===== config.mk =====
export PLATFORM = ihp-sg13g2
export DESIGN_NAME = phold_core
export DESIGN_NICKNAME = d
export VERILOG_FILES = /design/src/rtl/phold_core.sv
export SDC_FILE = /design/constraint.sdc
export NUM_CORES = 1
export LEC_CHECK = 0
export BUFFER_PORTS_ARGS = -buffer_cell sg13g2_buf_4
export CAP_MARGIN = 0
export CORE_MARGIN = 20
export CORE_UTILIZATION = 41
export DETAILED_ROUTE_END_ITERATION = 10
export PLACE_DENSITY = 0.64
export SETUP_SLACK_MARGIN = 0.3
export SYNTH_ARGS = -nofsm -noshare
export SYNTH_HDL_FRONTEND = slang
export SYNTH_SLANG_ARGS = --single-unit
export TNS_END_PERCENT = 100

===== constraint.sdc =====
create_clock -name clk -period 7.3 [get_ports clk]
set_input_delay 0.365 -clock clk [delete_from_list [all_inputs] [get_ports clk]]
set_output_delay 0.365 -clock clk [all_outputs]
set_load 0.1 [all_outputs]

===== src/rtl/phold_core.sv =====
// rtl/phold_core.sv - single-core PHOLD event engine: loads LP timestamps, processes min event, logs it, reports GVT
module phold_core #(
  parameter int NUM_MC_PORTS = 1,
  parameter int RTNCTL_WIDTH = 32,
  parameter int NUM_LP       = 8,
  parameter int END_TIME     = 1000,
  parameter int LOG_DEPTH    = 256
) (
  input  logic                                 clk,
  input  logic                                 rst_n,
  input  logic [47:0]                          addr,
  output logic [13:0]                          gvt,
  output logic                                 rtn_vld,
  output logic [NUM_MC_PORTS-1:0]              mc_rq_vld,
  output logic [3*NUM_MC_PORTS-1:0]            mc_rq_cmd,
  output logic [4*NUM_MC_PORTS-1:0]            mc_rq_scmd,
  output logic [48*NUM_MC_PORTS-1:0]           mc_rq_vadr,
  output logic [2*NUM_MC_PORTS-1:0]            mc_rq_size,
  output logic [RTNCTL_WIDTH*NUM_MC_PORTS-1:0] mc_rq_rtnctl,
  output logic [64*NUM_MC_PORTS-1:0]           mc_rq_data,
  output logic [NUM_MC_PORTS-1:0]              mc_rq_flush,
  input  logic [NUM_MC_PORTS-1:0]              mc_rq_stall,
  input  logic [NUM_MC_PORTS-1:0]              mc_rs_vld,
  input  logic [3*NUM_MC_PORTS-1:0]            mc_rs_cmd,
  input  logic [4*NUM_MC_PORTS-1:0]            mc_rs_scmd,
  input  logic [RTNCTL_WIDTH*NUM_MC_PORTS-1:0] mc_rs_rtnctl,
  input  logic [64*NUM_MC_PORTS-1:0]           mc_rs_data,
  output logic [NUM_MC_PORTS-1:0]              mc_rs_stall
);

  localparam int IW = $clog2(NUM_LP);
  localparam int CW = IW + 1;
  localparam int LW = $clog2(LOG_DEPTH);
  localparam logic [2:0] CMD_RD = 3'd1, CMD_WR = 3'd2, RS_RD_DATA = 3'd2, RS_WR_CMP = 3'd3;

  typedef enum logic [2:0] {S_INIT_RD, S_INIT_WAIT, S_SELECT, S_WRITE, S_WAIT_WC, S_DONE} state_t;

  state_t      state_q;
  logic [13:0] slot_q [NUM_LP];
  logic [NUM_LP-1:0] issued_q, ret_q;
  logic [CW-1:0] rd_cnt_q;
  logic [31:0] evcnt_q;
  logic [15:0] lfsr_q;
  logic [13:0] gvt_q, ts_q;
  logic [IW-1:0] lp_q, rq_rtnctl_q;
  logic        rtn_vld_q, rq_vld_q;
  logic [2:0]  rq_cmd_q;
  logic [47:0] rq_vadr_q;
  logic [63:0] rq_data_q;

  logic [13:0] min_ts_d, next_ts_d;
  logic [IW-1:0] min_idx_d;
  logic [14:0] sum_d;
  logic [15:0] lfsr_d;
  logic        accept, rs_vld, rs_in_range, rd_ok, wc_ok;
  logic [IW-1:0] rs_idx;
  logic        unused_in;

  // Strict '<' keeps the lowest index on ties.
  always_comb begin
    min_ts_d  = slot_q[0];
    min_idx_d = '0;
    for (int i = 1; i < NUM_LP; i++) begin
      if (slot_q[i] < min_ts_d) begin
        min_ts_d  = slot_q[i];
        min_idx_d = IW'(i);
      end
    end
  end

  assign sum_d     = {1'b0, ts_q} + 15'd1 + {11'd0, lfsr_q[3:0]};
  assign next_ts_d = sum_d[14] ? 14'h3FFF : sum_d[13:0];
  assign lfsr_d    = {lfsr_q[14:0], lfsr_q[15] ^ lfsr_q[13] ^ lfsr_q[12] ^ lfsr_q[10]};

  assign accept      = rq_vld_q && !mc_rq_stall[0];
  assign rs_vld      = mc_rs_vld[0];
  assign rs_idx      = mc_rs_rtnctl[IW-1:0];
  assign rs_in_range = mc_rs_rtnctl[RTNCTL_WIDTH-1:0] < RTNCTL_WIDTH'(NUM_LP);
  // Only reads this run actually issued may fill a slot, so stale data from before a reset is dropped.
  assign rd_ok = rs_vld && (mc_rs_cmd[2:0] == RS_RD_DATA) && rs_in_range &&
                 issued_q[rs_idx] && !ret_q[rs_idx] &&
                 ((state_q == S_INIT_RD) || (state_q == S_INIT_WAIT));
  assign wc_ok = rs_vld && (mc_rs_cmd[2:0] == RS_WR_CMP) && (state_q == S_WAIT_WC);
  assign unused_in = ^{mc_rq_stall, mc_rs_vld, mc_rs_cmd, mc_rs_scmd, mc_rs_rtnctl, mc_rs_data, evcnt_q};

  always_ff @(posedge clk or negedge rst_n) begin
    if (!rst_n) begin
      state_q     <= S_INIT_RD;
      for (int i = 0; i < NUM_LP; i++) slot_q[i] <= '0;
      issued_q    <= '0;
      ret_q       <= '0;
      rd_cnt_q    <= '0;
      evcnt_q     <= '0;
      lfsr_q      <= 16'hACE1;
      gvt_q       <= '0;
      ts_q        <= '0;
      lp_q        <= '0;
      rtn_vld_q   <= 1'b0;
      rq_vld_q    <= 1'b0;
      rq_cmd_q    <= '0;
      rq_vadr_q   <= '0;
      rq_rtnctl_q <= '0;
      rq_data_q   <= '0;
    end else begin
      case (state_q)
        S_INIT_RD: begin
          if (accept) issued_q[rq_rtnctl_q] <= 1'b1;
          if (!rq_vld_q || accept) begin
            if (rd_cnt_q < CW'(NUM_LP)) begin
              rq_vld_q    <= 1'b1;
              rq_cmd_q    <= CMD_RD;
              rq_vadr_q   <= addr + 48'({rd_cnt_q, 3'b000});
              rq_rtnctl_q <= rd_cnt_q[IW-1:0];
              rq_data_q   <= '0;
              rd_cnt_q    <= rd_cnt_q + 1'b1;
            end else begin
              rq_vld_q <= 1'b0;
              state_q  <= S_INIT_WAIT;
            end
          end
        end
        S_INIT_WAIT: if (&ret_q) state_q <= S_SELECT;
        S_SELECT: begin
          gvt_q <= min_ts_d;
          if (min_ts_d >= 14'(END_TIME)) begin
            rtn_vld_q <= 1'b1;
            state_q   <= S_DONE;
          end else begin
            ts_q        <= min_ts_d;
            lp_q        <= min_idx_d;
            rq_vld_q    <= 1'b1;
            rq_cmd_q    <= CMD_WR;
            rq_vadr_q   <= addr + 48'(8 * NUM_LP) + 48'({evcnt_q[LW-1:0], 3'b000});
            rq_rtnctl_q <= '0;
            rq_data_q   <= {32'd0, 12'd0, 4'(min_idx_d), 2'b00, min_ts_d};
            state_q     <= S_WRITE;
          end
        end
        S_WRITE: begin
          if (accept) begin
            slot_q[lp_q] <= next_ts_d;
            lfsr_q       <= lfsr_d;
            evcnt_q      <= evcnt_q + 1'b1;
            rq_vld_q     <= 1'b0;
            state_q      <= S_WAIT_WC;
          end
        end
        S_WAIT_WC: if (wc_ok) state_q <= S_SELECT;
        S_DONE: ;
        default: state_q <= S_INIT_RD;
      endcase
      if (rd_ok) begin
        slot_q[rs_idx] <= mc_rs_data[13:0];
        ret_q[rs_idx]  <= 1'b1;
      end
    end
  end

  assign gvt         = gvt_q;
  assign rtn_vld     = rtn_vld_q;
  assign mc_rs_stall = '0;

  always_comb begin
    mc_rq_vld    = '0;
    mc_rq_cmd    = '0;
    mc_rq_scmd   = '0;
    mc_rq_vadr   = '0;
    mc_rq_size   = '0;
    mc_rq_rtnctl = '0;
    mc_rq_data   = '0;
    mc_rq_flush  = '0;
    mc_rq_vld[0]                     = rq_vld_q;
    mc_rq_cmd[2:0]                   = rq_cmd_q;
    mc_rq_vadr[47:0]                 = rq_vadr_q;
    mc_rq_size[1:0]                  = 2'd3;
    mc_rq_rtnctl[RTNCTL_WIDTH-1:0]   = RTNCTL_WIDTH'(rq_rtnctl_q);
    mc_rq_data[63:0]                 = rq_data_q;
  end

endmodule


===== ihp-sg13g2_excerpts/config.mk =====
# Some lines of ihp-sg13g2/config.mk
# A value set with ?= is a default, which the design's own settings replace.
export DONT_USE_CELLS += \
sg13g2_lgcp_1 \
sg13g2_sighold \
sg13g2_slgcp_1 \
sg13g2_dfrbp_2
export IO_PLACER_V ?= Metal2
export IO_PLACER_H ?= Metal3
export CORE_MARGIN ?= 17.5
export PLACE_DENSITY ?= 0.65
export MIN_ROUTING_LAYER    ?= Metal2
export MAX_ROUTING_LAYER    ?= Metal5

===== ihp-sg13g2_excerpts/tech.lef =====
# Some lines of ihp-sg13g2/lef/sg13g2_tech.lef
LAYER Metal1
  TYPE ROUTING ;
  DIRECTION HORIZONTAL ;
  PITCH 0.42 ;
  WIDTH 0.16 ;
END Metal1
LAYER Metal2
  TYPE ROUTING ;
  DIRECTION VERTICAL ;
  PITCH 0.48 ;
  WIDTH 0.20 ;
END Metal2
LAYER Metal3
  TYPE ROUTING ;
  DIRECTION HORIZONTAL ;
  PITCH 0.42 ;
  WIDTH 0.20 ;
END Metal3
LAYER Metal4
  TYPE ROUTING ;
  DIRECTION VERTICAL ;
  PITCH 0.48 ;
  WIDTH 0.20 ;
END Metal4
LAYER Metal5
  TYPE ROUTING ;
  DIRECTION HORIZONTAL ;
  PITCH 0.42 ;
  WIDTH 0.20 ;
END Metal5
# Some lines of ihp-sg13g2/lef/sg13g2_stdcell.lef
SITE CoreSite
  CLASS CORE ;
  SIZE 0.48 BY 3.78 ;
END CoreSite

===== ihp-sg13g2_excerpts/setRC.tcl =====
# Some lines of ihp-sg13g2/setRC.tcl
# Resistance in kohm and capacitance in pF, per um of wire. Final timing uses extracted values instead.
set_layer_rc -layer Metal2 -resistance 2.53519E-03 -capacitance 1.69121E-04
set_layer_rc -layer Metal3 -resistance 1.54329E-03 -capacitance 1.82832E-04
set_layer_rc -layer Metal4 -resistance 6.31424E-04 -capacitance 1.66454E-04
set_layer_rc -layer Metal5 -resistance 6.84051E-04 -capacitance 8.57431E-05
set_wire_rc -signal -resistance 2.07259E-03 -capacitance 1.73072E-04
set_wire_rc -clock -resistance 2.48603E-03 -capacitance 1.44812E-04

===== ihp-sg13g2_excerpts/cells.lib =====
/* Excerpt of the cell library that the flow read, with its values unchanged. Cells: for some kinds
   of gate, the type with the most instances after synthesis of run 1. It also covers part of the
   worst setup path after synthesis of run 1. Some of that path's arcs have their delay table, with
   only the index points near the path's slews and loads. Where several tables fit an arc's edges,
   the slowest sets its delay; tables that set no delay on this path are left out. Other cells,
   attributes and tables are omitted. */
/* ihp-sg13g2/lib/sg13g2_stdcell_typ_1p20V_25C.lib */
library (sg13g2_stdcell_typ_1p20V_25C) {
  delay_model : table_lookup;
  capacitive_load_unit (1,pf);
  leakage_power_unit : "1pW";
  time_unit : "1ns";
  voltage_unit : "1V";
  input_threshold_pct_fall : 50;
  input_threshold_pct_rise : 50;
  nom_temperature : 25;
  nom_voltage : 1.2;
  output_threshold_pct_fall : 50;
  output_threshold_pct_rise : 50;
  slew_lower_threshold_pct_fall : 20;
  slew_lower_threshold_pct_rise : 20;
  slew_upper_threshold_pct_fall : 80;
  slew_upper_threshold_pct_rise : 80;
  operating_conditions (sg13g2_stdcell_typ_1p20V_25C) {
    process : 1;
    temperature : 25;
    voltage : 1.2;
  }
  lu_table_template (TIMING_DELAY_7x7ds1) {
    variable_1 : input_net_transition;
    variable_2 : total_output_net_capacitance;
  }
  cell (sg13g2_a221oi_1) {
    area : 14.5152;
    pin (Y) {
      direction : "output";
      function : "!((A1*A2)+(B1*B2)+C1)";
      timing () {
        related_pin : "A2";
        timing_sense : negative_unate;
        timing_type : combinational;
        when : "(A1 * B1 * !B2 * !C1)";
        cell_rise (TIMING_DELAY_7x7ds1) {
          index_1 ("0.0186, 0.0966");
          index_2 ("0.001, 0.0234");
          values ( \
            "0.118621, 0.318279", \
            "0.148888, 0.349803" \
          );
        }
      }
    }
    pin (A1) {
      direction : "input";
      capacitance : 0.00296655;
    }
    pin (A2) {
      direction : "input";
      capacitance : 0.00300247;
    }
    pin (B1) {
      direction : "input";
      capacitance : 0.00292453;
    }
    pin (B2) {
      direction : "input";
      capacitance : 0.00302059;
    }
    pin (C1) {
      direction : "input";
      capacitance : 0.0028559;
    }
  }
  cell (sg13g2_buf_1) {
    area : 7.2576;
    cell_leakage_power : 110.317;
    pin (X) {
      direction : "output";
      function : "A";
    }
    pin (A) {
      direction : "input";
      capacitance : 0.00226339;
    }
  }
  cell (sg13g2_buf_2) {
    area : 9.072;
    pin (X) {
      direction : "output";
      function : "A";
      timing () {
        related_pin : "A";
        timing_sense : positive_unate;
        timing_type : combinational;
        cell_fall (TIMING_DELAY_7x7ds1) {
          index_1 ("0.0186, 0.0966, 0.174");
          index_2 ("0.001, 0.0468, 0.078");
          values ( \
            "0.0610477, 0.122568, 0.157706", \
            "0.0973287, 0.160149, 0.195372", \
            "0.121182, 0.185907, 0.221283" \
          );
        }
      }
    }
    pin (A) {
      direction : "input";
      capacitance : 0.00261926;
    }
  }
  cell (sg13g2_dfrbpq_1) {
    area : 48.9888;
    cell_leakage_power : 510.516;
    pin (Q) {
      direction : "output";
      function : "IQ";
      timing () {
        related_pin : "CLK";
        timing_sense : non_unate;
        timing_type : rising_edge;
        cell_fall (TIMING_DELAY_7x7ds1) {
          index_1 ("0.0186, 0.0966, 0.174");
          index_2 ("0.001, 0.0234, 0.039");
          values ( \
            "0.154285, 0.209118, 0.243731", \
            "0.191894, 0.246853, 0.281603", \
            "0.217177, 0.272107, 0.306819" \
          );
        }
      }
    }
    pin (CLK) {
      direction : "input";
      capacitance : 0.00276968;
    }
    pin (D) {
      direction : "input";
      capacitance : 0.00141962;
    }
    pin (RESET_B) {
      direction : "input";
      capacitance : 0.00508666;
    }
    ff (IQ,IQN) {
      clear : "RESET_B'";
      clocked_on : "CLK";
      next_state : "D";
    }
  }
  cell (sg13g2_mux2_1) {
    area : 18.144;
    cell_leakage_power : 246.339;
    pin (X) {
      direction : "output";
      function : "(!S*A0)+(S*A1)";
      timing () {
        related_pin : "S";
        timing_sense : negative_unate;
        timing_type : combinational;
        when : "(A0 * !A1)";
        cell_fall (TIMING_DELAY_7x7ds1) {
          index_1 ("0.0186, 0.0966");
          index_2 ("0.001, 0.0234");
          values ( \
            "0.138607, 0.204684", \
            "0.171992, 0.237997" \
          );
        }
      }
    }
    pin (A0) {
      direction : "input";
      capacitance : 0.00278055;
    }
    pin (A1) {
      direction : "input";
      capacitance : 0.00288461;
    }
    pin (S) {
      direction : "input";
      capacitance : 0.00505031;
    }
  }
  cell (sg13g2_nand2_1) {
    area : 7.2576;
    cell_leakage_power : 81.2456;
    pin (Y) {
      direction : "output";
      function : "!(A*B)";
    }
    pin (A) {
      direction : "input";
      capacitance : 0.00288593;
    }
    pin (B) {
      direction : "input";
      capacitance : 0.00297812;
    }
  }
  cell (sg13g2_nor4_2) {
    area : 21.7728;
    pin (Y) {
      direction : "output";
      function : "!(A+B+C+D)";
      timing () {
        related_pin : "A";
        timing_sense : negative_unate;
        timing_type : combinational;
        cell_rise (TIMING_DELAY_7x7ds1) {
          index_1 ("0.0186, 0.0966");
          index_2 ("0.001, 0.0468");
          values ( \
            "0.111204, 0.386114", \
            "0.13666, 0.41212" \
          );
        }
      }
    }
    pin (A) {
      direction : "input";
      capacitance : 0.00575888;
    }
    pin (B) {
      direction : "input";
      capacitance : 0.00571716;
    }
    pin (C) {
      direction : "input";
      capacitance : 0.00567206;
    }
    pin (D) {
      direction : "input";
      capacitance : 0.00553397;
    }
  }
  cell (sg13g2_o21ai_1) {
    area : 9.072;
    cell_leakage_power : 126.64;
    pin (Y) {
      direction : "output";
      function : "!((A1+A2)*B1)";
    }
    pin (A1) {
      direction : "input";
      capacitance : 0.00337155;
    }
    pin (A2) {
      direction : "input";
      capacitance : 0.0033406;
    }
    pin (B1) {
      direction : "input";
      capacitance : 0.00320963;
    }
  }
  cell (sg13g2_or2_1) {
    area : 9.072;
    pin (X) {
      direction : "output";
      function : "(A+B)";
      timing () {
        related_pin : "A";
        timing_sense : positive_unate;
        timing_type : combinational;
        cell_fall (TIMING_DELAY_7x7ds1) {
          index_1 ("0.0966, 0.174, 0.3294");
          index_2 ("0.001, 0.0234, 0.039");
          values ( \
            "0.122088, 0.187558, 0.223618", \
            "0.142595, 0.209748, 0.246085", \
            "0.172335, 0.242905, 0.279786" \
          );
        }
      }
    }
    pin (A) {
      direction : "input";
      capacitance : 0.00246875;
    }
    pin (B) {
      direction : "input";
      capacitance : 0.00229712;
    }
  }
}

# --- Word level (Yosys, flattened, before mapping) ---
# Index checks and enable logic that the tools add are counted.
# Widths: inputs -> output; s select.
word_totals:
  ff_bits: 334
  out_inout_bits: 171
  input_bits: 155
  elab_cells: 160
classes:
  mux: 60
  reduce_logical: 29
  magnitude_cmp: 18
  n_eq_ne: 14
  add_sub_neg: 7
  n_bitwise: 9
ops:
  columns: ["cell", "n"]
  rows:
  - ["$mux 112", 3]
  - ["$bwmux 112", 2]
  - ["$mux 64", 3]
  - ["$mux 48", 3]
  - ["$mux 14", 10]
  - ["$pmux 64 s2", 1]
  - ["$lt 14x14->1", 7]
  - ["$pmux 48 s2", 1]
  - ["$demux 14 s3", 2]
  - ["$mux 3", 18]
  - ["$add 48x11->48", 1]
  - ["$add 48x7->48", 1]
  - ["$add 48x7->48 const B", 1]
  - ["$add 32x1->32 const B", 1]
  - ["$lt 32x4->1 const B", 1]
  - ["$pmux 3 s6", 1]
  - ["$or 8x8->8", 2]
  - ["$add 14x1->15 const B", 1]
  - ["$add 15x4->15", 1]
  - ["$ge 14x10->1 const B", 1]
  - ["$eq 3x2->1 const B", 4]
  - ["$logic_and 1x1->1", 12]
  - ["$pmux 3 s2", 2]
  - ["$mux 1", 9]
  - ["26 further kinds", 49]

# --- Logic depth before layout (Yosys ltp) ---
# Gate-level depths: netlist of run 1.
depth:
  word_depth: 17
  ltp_mapped: 53
  mapped_depth_nobuf: 32

# --- Worst setup path after synthesis of run 1 ---
# Ideal clock, no wire load.
synth_timing:
  path_kind: "reg-to-reg"
  from: "register slot_q[109] (netlist bit)"
  to: "register rq_vadr_q[10] (netlist: mc_rq_vadr[10])"
  n_path_buf: 17
  setup_time_ps: 120
  slack_ps: 1174
  t_required_ps: 7180
  period_less_slack_ps: 6126
  stages_incl_launch_ff: 50
  t_arrival_ps: 6005
  path_cell_list: "dfrbpq_1 > buf_8 > nand2b_2 > a21oi_1 > nand4_1 > or2_1 > buf_2 > a22oi_1 > buf_4 > buf_16 > mux2_1 > nor4_2 > a221oi_1 > a221oi_1 > buf_4 > or3_1 > buf_1 > a21o_1 > [... 14 more ...] > mux2_2 > a221oi_1 > a221oi_1 > buf_8 > nor2_2 > buf_8 > mux2_2 > a221oi_1 > and4_1 > buf_4 > nand3_1 > buf_4 > a221oi_1 > buf_8 > a21oi_2 > buf_8 > buf_16 > mux2_1"
synth_between:
  elab_chain_cells: 17
synth_lines:
  columns: ["item", "line_no", "source"]
  rows:
  - ["start, declared", "39", "logic [13:0] slot_q [NUM_LP];"]
  - ["start signal, assigned by index", "141", "slot_q[lp_q] <= next_ts_d;"]
  - ["start signal, assigned by index", "153", "slot_q[rs_idx] <= mc_rs_data[13:0];"]
  - ["$lt 14x14->1", "64", "if (slot_q[i] < min_ts_d) begin"]
  - ["$mux 14 (*)", "64", null]
  - ["$lt 14x14->1", "64", null]
  - ["$mux 14 (*)", "64", null]
  - ["$lt 14x14->1", "64", null]
  - ["$mux 14 (*)", "64", null]
  - ["$lt 14x14->1", "64", null]
  - ["$mux 14 (*)", "64", null]
  - ["$lt 14x14->1", "64", null]
  - ["$mux 14 (*)", "64", null]
  - ["$lt 14x14->1", "64", null]
  - ["$mux 14 (*)", "64", null]
  - ["$lt 14x14->1", "64", null]
  - ["$mux 14 (*)", "64", null]
  - ["$ge 14x10->1 (*)", "125", "if (min_ts_d >= 14'(END_TIME)) begin"]
  - ["$ne 2x2->1 (no line) (*)", null, null]
  - ["$reduce_and 4->1 (no line) (*)", null, null]
  - ["end signal, assigned", "112", "rq_vadr_q <= addr + 48'({rd_cnt_q, 3'b000});"]
  - ["end signal, assigned", "133", "rq_vadr_q <= addr + 48'(8 * NUM_LP) + 48'({evcnt_q[LW-1:0], 3'b000});"]
  - ["end, declared", "48", "logic [47:0] rq_vadr_q;"]
# Mark *: on every way between the ends. The rest lies on a longest branch, timed or not.
# A chain may end at the register's enable or synchronous reset.

# --- Worst setup path after layout of run 1 ---
layout_timing:
  from: "register slot_q[107] (netlist bit)"
  to: "register rq_vadr_q[33] (netlist: mc_rq_vadr[33])"
# The elaborated chain is that of the path after synthesis.

# --- Use of the excerpt's cells after synthesis of run 1 ---
synth_cell_usage:
  columns: ["cell_type", "n", "total_area_um2"]
  rows:
  - ["buf_1", 319, 2315.2]
  - ["o21ai_1", 296, 2685.3]
  - ["dfrbpq_1", 262, 12835.1]
  - ["nand2_1", 259, 1879.7]
  - ["mux2_1", 175, 3175.2]
  - ["a221oi_1", 52, 754.8]
  - ["buf_2", 30, 272.2]
  - ["or2_1", 26, 235.9]
  - ["nor4_2", 3, 65.3]
  - ["types not in the excerpt (29)", 997, 10376.6]
  - ["total", 2419, 34595.2]

# --- Worst setup path after synthesis of run 1, arc by arc ---
# Ideal clock, no wire load.
synth_launch:
  path_kind: "reg-to-reg"
  launch_clock_arrival_ns: 0.0000
synth_arcs:
  columns: ["cell_type", "pins", "edge_in_out", "input_transition_ns", "load_cap_pF", "arc_delay_ns", "t_out_ns"]
  rows:
  - ["dfrbpq_1", "CLK -> Q", "rise -> fall", 0.0000, 0.0084, 0.1635, 0.1635]
  - ["buf_8", "A -> X", "fall -> fall", 0.0358, 0.0128, 0.0754, 0.2389]
  - ["nand2b_2", "A_N -> Y", "fall -> fall", 0.0211, 0.0059, 0.0966, 0.3354]
  - ["a21oi_1", "A1 -> Y", "fall -> rise", 0.0343, 0.0031, 0.0646, 0.4000]
  - ["nand4_1", "B -> Y", "rise -> fall", 0.0536, 0.0058, 0.1212, 0.5212]
  - ["or2_1", "A -> X", "fall -> fall", 0.1044, 0.0026, 0.1288, 0.6500]
  - ["buf_2", "A -> X", "fall -> fall", 0.0280, 0.0088, 0.0759, 0.7259]
  - ["a22oi_1", "B1 -> Y", "fall -> rise", 0.0273, 0.0039, 0.0774, 0.8033]
  - ["buf_4", "A -> X", "rise -> rise", 0.0737, 0.0326, 0.1264, 0.9297]
  - ["buf_16", "A -> X", "rise -> rise", 0.0509, 0.0485, 0.0810, 1.0108]
  - ["mux2_1", "S -> X", "rise -> fall", 0.0274, 0.0086, 0.1649, 1.1756]
  - ["nor4_2", "A -> Y", "fall -> rise", 0.0512, 0.0031, 0.1344, 1.3100]
  - ["[... 26 more ...]", null, null, null, null, null, null]
  - ["mux2_2", "S -> X", "rise -> fall", 0.0273, 0.0113, 0.1814, 4.6819]
  - ["a221oi_1", "A2 -> Y", "fall -> rise", 0.0494, 0.0076, 0.1896, 4.8715]
  - ["and4_1", "C -> X", "rise -> rise", 0.1636, 0.0039, 0.1935, 5.0649]
  - ["buf_4", "A -> X", "rise -> rise", 0.0437, 0.0107, 0.0923, 5.1572]
  - ["nand3_1", "A -> Y", "rise -> fall", 0.0294, 0.0036, 0.0631, 5.2203]
  - ["buf_4", "A -> X", "fall -> fall", 0.0632, 0.0221, 0.0986, 5.3189]
  - ["a221oi_1", "A1 -> Y", "fall -> rise", 0.0331, 0.0087, 0.1812, 5.5002]
  - ["buf_8", "A -> X", "rise -> rise", 0.1778, 0.0304, 0.1312, 5.6313]
  - ["a21oi_2", "A2 -> Y", "rise -> fall", 0.0358, 0.0084, 0.0630, 5.6943]
  - ["buf_8", "A -> X", "fall -> fall", 0.0465, 0.0838, 0.1057, 5.8000]
  - ["buf_16", "A -> X", "fall -> fall", 0.0471, 0.0500, 0.0854, 5.8854]
  - ["mux2_1", "S -> X", "fall -> rise", 0.0262, 0.0014, 0.1201, 6.0055]
synth_capture:
  t_arrival_ns: 6.0055
  t_required_ns: 7.1797
  slack_ns: 1.1742

==> summary.md, run 1 <==
| Metric | Value |
|---|---|
| Status | completed |
| Sink Count | 262 |
| H-tree depth | 3 |
| Area contributors post-synth | dfrbpq_1 (37%), mux2_1 (9.2%), o21ai_1 (7.8%) |
| LEAKAGE | 2990 nW |
| Place WS | -162 ps |
| GR Layer Usage Metal2 | 0.213 |
| Final hold vios | 0 |
| Max-fanout violation count | 0 |
| Busiest grt layer | Metal2 |
| CTS tree | built |
| HPWL after detailed placement | 61100 µm |
| Nets | 2784 |
| Grt ovf | 0 |
| Post-layout min period | 7000 ps |
| Final Util | 0.473 |
| Post-synthesis sequential area ratio | 0.371 |
| Setup WS post-layout | 303 ps |
| Max Freq | 143 MHz |
| Peak VDD IR | 0.0210 V |
| Synth top area share | 0.371 |
| Horiz. Die Dim | 330 µm |
| CP delay by family, top | compound AO/OA/AOI/OAI gates |
| Synth Warn # | 1 |
| N_diodes | 0 |
| Crit Path Category | reg2reg |
| TritonCTS Buffers | 42 |
| TritonRoute pass-1 iters | 4 |
| Vias per cell | 6.43 |
| DR WL/cell | 28.9 µm |
| P per Cell Area | 312 nW/µm² |
| Rel. slew slack | 0.746 |
| Metal4 Track Usage GR | 0.000274 |
| Count of pins over their slew limit | 0 |
| Remaining DRCs | 0 |
| Effective utilization at floorplan | 0.415 |
| DR vias | 16953 |
| Max_cap viols | 0 |
| Die height | 330 µm |
| Clock tree buffer depth | 3 |
| IO Port Bufs | 186 |
| # rows | 76 |
| Worst-skew pair later-pin latency | 270 ps |
| Final wirelength | 76100 µm |
| Critical path fanouts, max | 8 |
| Worst Setup Start Kind | register |
| Post-synthesis register bit count | 262 |
| CP Data Arrival Time | 7140 ps |
| Slowest CP cell | a221oi_1 |
| Clk_skew | 8.78 ps |
| Placed cells | 2517 |
| P&R area growth vs syn | 13.9% |
| Largest net degree at the start of global routing | 9 |
| Worst path bufs/invs | 14 |
| GRT Util Overall | 0.0886 |
| Core Area | 83300 µm² |
| Share of cells above drive strength 1 | 0.135 |
| Full die area | 109000 µm² |
| Post-synth top area cell | dfrbpq_1 |
| Fin crit share | 0.958 |
| Worst path required time | 7450 ps |
| Post-Syn Area | 34600 µm² |
| N_taps | 0 |
| Synthesized area per cell | 14.3 µm² |
| Cells after Synth | 2419 |
| Most frequent cells in the layout | o21ai_1 (296), nand2_1 (253), dfrbpq_1 (252), buf_1 (216), buf_4 (194) |
| Vias in the first global route | 16793 |
| GRT Metal3 Usage | 0.148 |
| Dominant synthesized flop cell | dfrbpq_1 |
| Type of the worst min-delay path | reg2reg |
| Routed Antenna Nets | 0 |
| Unique masters post-synth | 38 |
| Global-route wire length before repair | 116000 µm |
| RSZ-0062 raised after global routing | yes |
| Gpl congestion | 0.601 |
| Peak per-stage delay on the critical path | 270 ps |
| Clock root buffer | buf_16 |
| Drt initial violations | 904 |
| Worst-Margin Slew | 638 ps |
| CP dominant cell by count | a221oi_1 |
| Clk pin slew, worst setup/hold paths | 30 ps |
| Critical path endpoint category | register |
| Hold slack | 272 ps |
| Final Non-Filler Cells | 2635 |
| Initial antenna violation count | 0 |
| IO Pins | 326 |
| Final Setup Violations | 0 |
| Commonest non-fill, non-tap cell in the layout | o21ai_1 |
-- power breakdown --
group          switching [mW]  internal (mW)  total [mW]
registers               0.238           2.54        2.78
logic                    4.30           3.77        8.07
clock network           0.471          0.976        1.45
total                    5.01           7.29        12.3
-- cells in the mapped netlist (17+ instances only) --
| cell | instances |
|---|---|
| buf_1 | 319 |
| o21ai_1 | 296 |
| dfrbpq_1 | 262 |
| nand2_1 | 259 |
| mux2_1 | 175 |
| nor2_1 | 150 |
| a21oi_1 | 133 |
| inv_1 | 114 |
| xnor2_1 | 80 |
| a221oi_1 | 52 |
| nand3_1 | 52 |
| nor3_1 | 50 |
| a21o_1 | 48 |
| a22oi_1 | 48 |
| and2_1 | 47 |
| nand2b_1 | 45 |
| nor2b_1 | 31 |
| buf_2 | 30 |
| xor2_1 | 30 |
| or2_1 | 26 |
| nor4_1 | 20 |
| and4_1 | 19 |
| nand4_1 | 18 |
| buf_4 | 17 |
-- final timing paths --
kind / cells after the start / endpoint / slack [ps] / start
hold reg to reg: 1 / mc_rq_data[10]$_DFFE_PN0P_ / 270 / mc_rq_data[10]$_DFFE_PN0P_
hold / removal: 1 / mc_rq_data[10]$_DFFE_PN0P_ / 270 / mc_rq_data[10]$_DFFE_PN0P_
min in group asynchronous: 1 / mc_rq_vadr[8]$_DFFE_PN0P_ / 290 / rst_n
setup reg to reg: 46 / mc_rq_vadr[33]$_DFFE_PN0P_ / 300 / slot_q[107]$_DFF_PN0_
setup / recovery: 46 / mc_rq_vadr[33]$_DFFE_PN0P_ / 300 / slot_q[107]$_DFF_PN0_
max in group asynchronous: 7 / slot_q[110]$_DFF_PN0_ / 5460 / rst_n
-- routing by layer --
| layer | routed length [µm] | vias up | share of wire |
|---|---|---|---|
| Metal3 | 34600 | 453 | 0.45 |
| Metal1 | - | 8642 | - |
| Metal2 | 38800 | 7858 | 0.51 |
| Metal5 | 0 | - | 0 |
| Metal4 | 2690 | 0 | 0.035 |
-- logic make-up (layout without fill, tap and decap cells) --
kind of cell           Yosys count  in the layout  share of synthesized area
AND/OR/NAND/NOR                781            781                      0.197
AO/OA/AOI/OAI                  580            580                      0.168
buffers and inverters          504            637                      0.122
flip-flops                     262            262                      0.371
multiplexers                   180            180                     0.0957
XOR/XNOR                       110            110                     0.0462
other                            2             85                   0.000420
-- worst reg2reg max path: cells and delay by family (launching register included) --
kind	cells	stage delay, ps
flops	1	180
simple gates	9	1190
compound gates	17	2660
mux	6	1040
buf+inv	14	1830
-- sequential cells by signal (all words and copies together), names as in the netlist, 2 cells and up --
signal	cells
slot_q	112
mc_rq_vadr	48
mc_rq_data	17
lfsr_q	16
gvt	14
ts_q	14
evcnt_q	8
issued_q	8
ret_q	8
rd_cnt_q	4
lp_q	3
rq_rtnctl_q	3
state_q	3
mc_rq_cmd	2
-- metrics by stage --
stage / TNS [ps] / total power [mW] / area [µm²]
after floorplan: 0 / 8.43 / 35200
after global placement: -599 / 9.53 / 36200
after detailed placement: -9180 / 9.70 / 36200
after CTS: 0 / 11.3 / 38600
after global routing: -10570 / 13.0 / 39400
final: 0 / 12.3 / 39400
-- final cells by class --
cell class | count | area (µm²)
clock buffer | 49 | 2220
clock inverter | 1 | 7.26
fill | 4937 | 43900
inverter | 114 | 622
multi-input combinational | 1651 | 17600
sequential | 262 | 12900
tie | 85 | 617
timing repair buffer | 473 | 5460
-- timing repair --
action,in CTS,in global routing
resized for setup,12,79
setup endpoints to repair,104,104
pin swaps,24,63
hold buffers,0,0
setup buffers,24,44
cloned,0,0
No activity file was read; power rests on OpenSTA's default activity.
==> inputs of run 2 (changes only) <==
--- a/config.mk
+++ b/config.mk
@@ -10,8 +10,9 @@
 export CORE_MARGIN = 20
 export CORE_UTILIZATION = 41
 export DETAILED_ROUTE_END_ITERATION = 10
-export PLACE_DENSITY = 0.64
+export PLACE_DENSITY = 0.66
 export SETUP_SLACK_MARGIN = 0.3
+export SKIP_CTS_REPAIR_TIMING = 1
 export SYNTH_ARGS = -nofsm -noshare
 export SYNTH_HDL_FRONTEND = slang
 export SYNTH_SLANG_ARGS = --single-unit
==> constraint.sdc (replaced) <==
create_clock -name clk -period 6.4 [get_ports clk]
set_input_delay 0.32 -clock clk [delete_from_list [all_inputs] [get_ports clk]]
set_output_delay 0.32 -clock clk [all_outputs]
set_load 0.1 [all_outputs]
==> run 2 against run 1 <==
Effect of this change: the flow now finishes with violations (negative setup slack); fmax rose by 1.4%; non-clock buffer count rose by 134; clock skew fell by 0.59 ps; cell count rose by 5.1%; count of clock-buffer cells in the layout did not move; critical path depth rose by 1; first-iteration DRC count rose by 6.7%; via count rose by 2.7%; largest cell class unchanged.
==> summary.md, run 2 (synthesis gave the netlist of run 1 again) <==
| Metric | Value |
|---|---|
| Status | complete, but fails checks |
| Failing checks | negative setup slack |
| Final Non-Filler Cells | 2769 |
| RSZ-0062 raised after global routing | yes |
| Drt initial violations | 965 |
| TritonRoute pass-1 iters | 4 |
| Placed cells | 2689 |
| Final hold vios | 0 |
| Fin crit share | 1.08 |
| Max FFs per register | 112 |
| Gpl congestion | 0.604 |
| Vias in the first global route | 17556 |
| Vias per cell | 6.29 |
| Critical path endpoint category | register |
| Area of the multi-input gates | 17600 µm² |
| CP delay by family, top | compound AO/OA/AOI/OAI gates |
| Max_cap viols | 0 |
| Most frequent cells in the layout | buf_1 (352), o21ai_1 (296), dfrbpq_1 (260), nand2_1 (255), buf_4 (200) |
| CP dominant cell by count | a221oi_1 |
| Largest net degree at the start of global routing | 9 |
| Die height | 330 µm |
| Nets | 2918 |
| Worst-skew pair later-pin latency | 270 ps |
| Crit Path Category | reg2reg |
| Clk pin slew, worst setup/hold paths | 20 ps |
| Share of cells above drive strength 1 | 0.122 |
| Rel. slew slack | 0.743 |
| Worst path bufs/invs | 15 |
| Clk_skew | 8.19 ps |
| Max Freq | 145 MHz |
| Fillers | 4847 |
| IO Port Bufs | 186 |
| DR vias | 17406 |
| Worst Setup Start Kind | register |
| CP Data Arrival Time | 7050 ps |
| Final Setup Violations | 104 |
| TritonCTS Buffers | 42 |
| Sink Count | 262 |
| Clock root buffer | buf_16 |
| Routed Antenna Nets | 0 |
| DR WL/cell | 28.1 µm |
| N_taps | 0 |
| H-tree depth | 3 |
| Horiz. Die Dim | 330 µm |
| Effective utilization at floorplan | 0.415 |
| Final wirelength | 77900 µm |
| GRT Util Overall | 0.0907 |
| Worst path required time | 6550 ps |
| N_diodes | 0 |
| # rows | 76 |
| Setup TNS | -42400 ps |
| Commonest non-fill, non-tap cell in the layout | buf_1 |
| Worst-Margin Slew | 644 ps |
| Clock tree buffer depth | 3 |
| Register area | 12800 µm² |
| CTS tree | built |
| Remaining DRCs | 0 |
| Slowest CP cell | a221oi_1 |
| Critical path fanouts, max | 8 |
| Max-fanout violation count | 0 |
| Reg with most FFs | slot_q |
| Core Area | 83300 µm² |
| Full die area | 109000 µm² |
| IO Pins | 326 |
| Count of pins over their slew limit | 0 |
| HPWL after detailed placement | 63100 µm |
| Setup WS post-layout | -501 ps |
| Initial antenna violation count | 0 |
| Peak per-stage delay on the critical path | 310 ps |
| P&R area growth vs syn | 16.7% |
| Global-route wire length before repair | 119000 µm |
| Type of the worst min-delay path | in2reg |
| Grt ovf | 0 |
| Post-layout min period | 6900 ps |
==> run 2: cell types whose count changed in the layout (fill, tap and decap cells not counted), moves of 3 or more <==
cell      previous run  this run
buf_1              216       352
dfrbpq_1           252       260
buf_2               34        27
buf_4              194       200
buf_8               25        22
dfrbpq_2            10         2
==> run 2: per-layer routing <==
layer   wire, µm  up-vias  track usage
Metal2     40100     7987        0.218
Metal3     34900      486        0.151
Metal5        48        -            0
Metal4      2830        7     0.000547
Metal1         -     8926            -
==> run 2: final cells by class <==
class,instances,area share
repair buffers,607,0.161
clock buffers,49,0.0550
multi-input cells,1651,0.435
tie cells,85,0.0153
clock inverters,1,0.000180
flip-flops and latches,262,0.318
inverters,114,0.0154
==> run 2: path summary, 6_finish.rpt <==
kind / from / to / slack (ps) / cells past startpoint
setup / recovery: slot_q[109]$_DFF_PN0_ / mc_rq_data[13]$_DFFE_PN0P_ / -500 / 47
hold / removal: addr[1] / mc_rq_vadr[1]$_DFFE_PN0P_ / 250 / 2
setup reg to reg: slot_q[109]$_DFF_PN0_ / mc_rq_data[13]$_DFFE_PN0P_ / -500 / 47
hold reg to reg: mc_rq_data[10]$_DFFE_PN0P_ / mc_rq_data[10]$_DFFE_PN0P_ / 270 / 1
max in group asynchronous: rst_n / slot_q[95]$_DFF_PN0_ / 4680 / 7
min in group asynchronous: rst_n / mc_rq_vadr[12]$_DFFE_PN0P_ / 280 / 1
==> run 2: worst register-to-register path, delay by kind of cell, from the launching register on <==
kind	cells	stage delay, ps
flip-flops	1	190
AND/OR/NAND/NOR	13	1800
AO/OA/AOI/OAI	13	2260
multiplexers	5	730
buffers and inverters	15	1670
XOR/XNOR	1	130
==> run 2: metrics by stage <==
stage / utilization / setup WS (ps) / hold slack [ps] / cell area [µm²]
global placement: 0.452 / -362 / 267 / 37700
CTS: 0.479 / -594 / 212 / 39900
floorplan: - / 304 / 257 / 35200
detailed placement: 0.452 / -513 / 272 / 37700
global route: 0.485 / -961 / 222 / 40400
finish: 0.485 / -501 / 252 / 40400
Power of run 2 is not shown: default switching activity piles up to over one toggle a cycle in this logic, so the estimate is an artifact.
==> inputs of run 3 (changes only) <==
--- a/config.mk
+++ b/config.mk
@@ -10,7 +10,8 @@
 export CORE_MARGIN = 20
 export CORE_UTILIZATION = 41
 export DETAILED_ROUTE_END_ITERATION = 10
-export PLACE_DENSITY = 0.66
+export GPL_TIMING_DRIVEN = 0
+export PLACE_DENSITY = 0.64
 export SETUP_SLACK_MARGIN = 0.3
 export SKIP_CTS_REPAIR_TIMING = 1
 export SYNTH_ARGS = -nofsm -noshare
==> constraint.sdc (replaced) <==
create_clock -name clk -period 8.6 [get_ports clk]
set_input_delay 0.43 -clock clk [delete_from_list [all_inputs] [get_ports clk]]
set_output_delay 0.43 -clock clk [all_outputs]
set_load 0.1 [all_outputs]
==> run 3 against run 2 <==
Effect of this change: the run now ends clean; clock skew increased by 1.9 ps; critical endpoint is now lp_q[2]$_DFFE_PN0P_; worst setup slack better by 1200 ps; largest cell class unchanged; worst hold slack gained 21 ps.
==> summary.md, run 3 (synthesis gave the netlist of run 1 again) <==
| Metric | Value |
|---|---|
| Status | completed |
| Share of cells above drive strength 1 | 0.112 |
| Vias in the first global route | 17967 |
| Crit Path Category | reg2reg |
| Clk_skew | 10.1 ps |
| Count of pins over their slew limit | 0 |
| Die height | 330 µm |
| DR WL/cell | 31.4 µm |
| Final hold vios | 0 |
| Sink Count | 262 |
| P&R area growth vs syn | 19.0% |
| Worst path required time | 8750 ps |
| Max FFs per register | 112 |
| Switching pwr | 4.42 mW |
| Setup TNS | 0 ps |
| Final Setup Violations | 0 |
| Placement Cell Area | 38600 µm² |
| Full die area | 109000 µm² |
| Final wirelength | 90500 µm |
| Peak VDD IR | 0.0170 V |
| H-tree depth | 3 |
| Peak per-stage delay on the critical path | 350 ps |
| Critical path fanouts, max | 8 |
| Clk network pwr share | 0.119 |
| Setup WS post-layout | 709 ps |
| GRT Util Overall | 0.105 |
| HPWL after detailed placement | 74000 µm |
| Clock root buffer | buf_16 |
| TritonCTS Buffers | 42 |
| Metal4 WL post-DR | 3900 µm |
| Max-fanout violation count | 0 |
| Effective utilization at floorplan | 0.415 |
| Top Layer Used | Metal5 |
| IO Pins | 326 |
| Grt ovf | 0 |
| P per Cell Area | 255 nW/µm² |
| Max_cap viols | 0 |
| Total power | 10.5 mW |
| Critical path endpoint category | register |
| Place WS | -966 ps |
| Drt initial violations | 1054 |
| Clock tree buffer depth | 3 |
| Nets | 3030 |
| Hold slack | 273 ps |
| LEAKAGE | 2890 nW |
| Internal | 6.05 mW |
| Final Util | 0.494 |
| Worst-Margin Slew | 391 ps |
| Gpl congestion | 0.604 |
| Post-layout min period | 7890 ps |
| Largest net degree at the start of global routing | 9 |
| RSZ-0062 raised after global routing | no |
| Rel. slew slack | 0.844 |
| Global-route wire length before repair | 132000 µm |
| Logic pwr share | 0.665 |
| TritonRoute pass-1 iters | 5 |
| Vias per cell | 6.32 |
| DR vias | 18200 |
| Most frequent cells in the layout | buf_1 (462), o21ai_1 (296), dfrbpq_1 (262), nand2_1 (259), buf_4 (188) |
| Max Freq | 127 MHz |
| Worst-skew pair later-pin latency | 270 ps |
| Horiz. Die Dim | 330 µm |
| Cell area after layout | 41200 µm² |
| Placed cells | 2809 |
| Part of the power in registers | 0.216 |
| Remaining DRCs | 0 |
| Commonest non-fill, non-tap cell in the layout | buf_1 |
| Reg with most FFs | slot_q |
| Initial antenna violation count | 0 |
| Slowest CP cell | a221oi_1 |
| Switching Fraction | 0.422 |
| CP dominant cell by count | buf_4 |
| Clk pin slew, worst setup/hold paths | 20 ps |
| Worst Setup Start Kind | register |
| N_taps | 0 |
| Fin crit share | 0.918 |
| Final Non-Filler Cells | 2881 |
| CP Data Arrival Time | 8040 ps |
| Core Area | 83300 µm² |
| Wire length on Metal2 | 42700 µm |
| N_diodes | 0 |
| # rows | 76 |
| CTS tree | built |
| Type of the worst min-delay path | reg2reg |
| Metal3 wire length | 43800 µm |
| Fillers | 4897 |
| IO Port Bufs | 161 |
| Routed Antenna Nets | 0 |
[run 3: power groups by stage]
stage	Sequential (mW)	Clock [mW]	Combinational (mW)
after floorplan	2.80	0	4.36
after global placement	2.28	0	6.23
after detailed placement	2.27	0	6.53
after CTS	2.27	1.25	6.56
after global routing	2.29	1.30	7.36
final	2.26	1.24	6.97
[run 3: critical path, delay by kind of cell (launching register included)]
family / cells / cell delay (ps)
DFF: 1 / 180
AOI/OAI and AO/OA: 15 / 2250
muxes: 5 / 850
buffers and inverters: 30 / 3190
and+or+nand+nor: 10 / 1160
xor gates and xnor gates: 1 / 130
[run 3: layer usage]
metal,vias up,GRT usage
Metal2,8384,0.237
Metal5,-,0
Metal3,631,0.188
Metal4,15,0.00109
Metal1,9170,-
[run 3: path summary, 6_finish.rpt]
kind                            depth (start not counted)                    endpoint  slack, ps                        from
worst max register to register                         61         lp_q[2]$_DFFE_PN0P_        710       slot_q[109]$_DFF_PN0_
max in group asynchronous                               5        slot_q[97]$_DFF_PN0_       6980                       rst_n
worst min register to register                          1  mc_rq_data[13]$_DFFE_PN0P_        270  mc_rq_data[13]$_DFFE_PN0P_
min in group asynchronous                               2  mc_rq_vadr[34]$_DFFE_PN0P_        560                       rst_n
worst min-delay path                                    1  mc_rq_data[13]$_DFFE_PN0P_        270  mc_rq_data[13]$_DFFE_PN0P_
worst max-delay path                                   61         lp_q[2]$_DFFE_PN0P_        710       slot_q[109]$_DFF_PN0_
[run 3: final cells by class]
cell class	instances	area [µm²]	area share
Inverter	114	621	0.0151
Tie cell	85	617	0.0150
Timing Repair Buffer	329	3710	0.0901
Buffer	390	3600	0.0876
Clock buffer	49	2220	0.0540
Multi-Input combinational cell	1651	17500	0.426
Clock inverter	1	7.26	0.000176
Sequential cell	262	12800	0.312
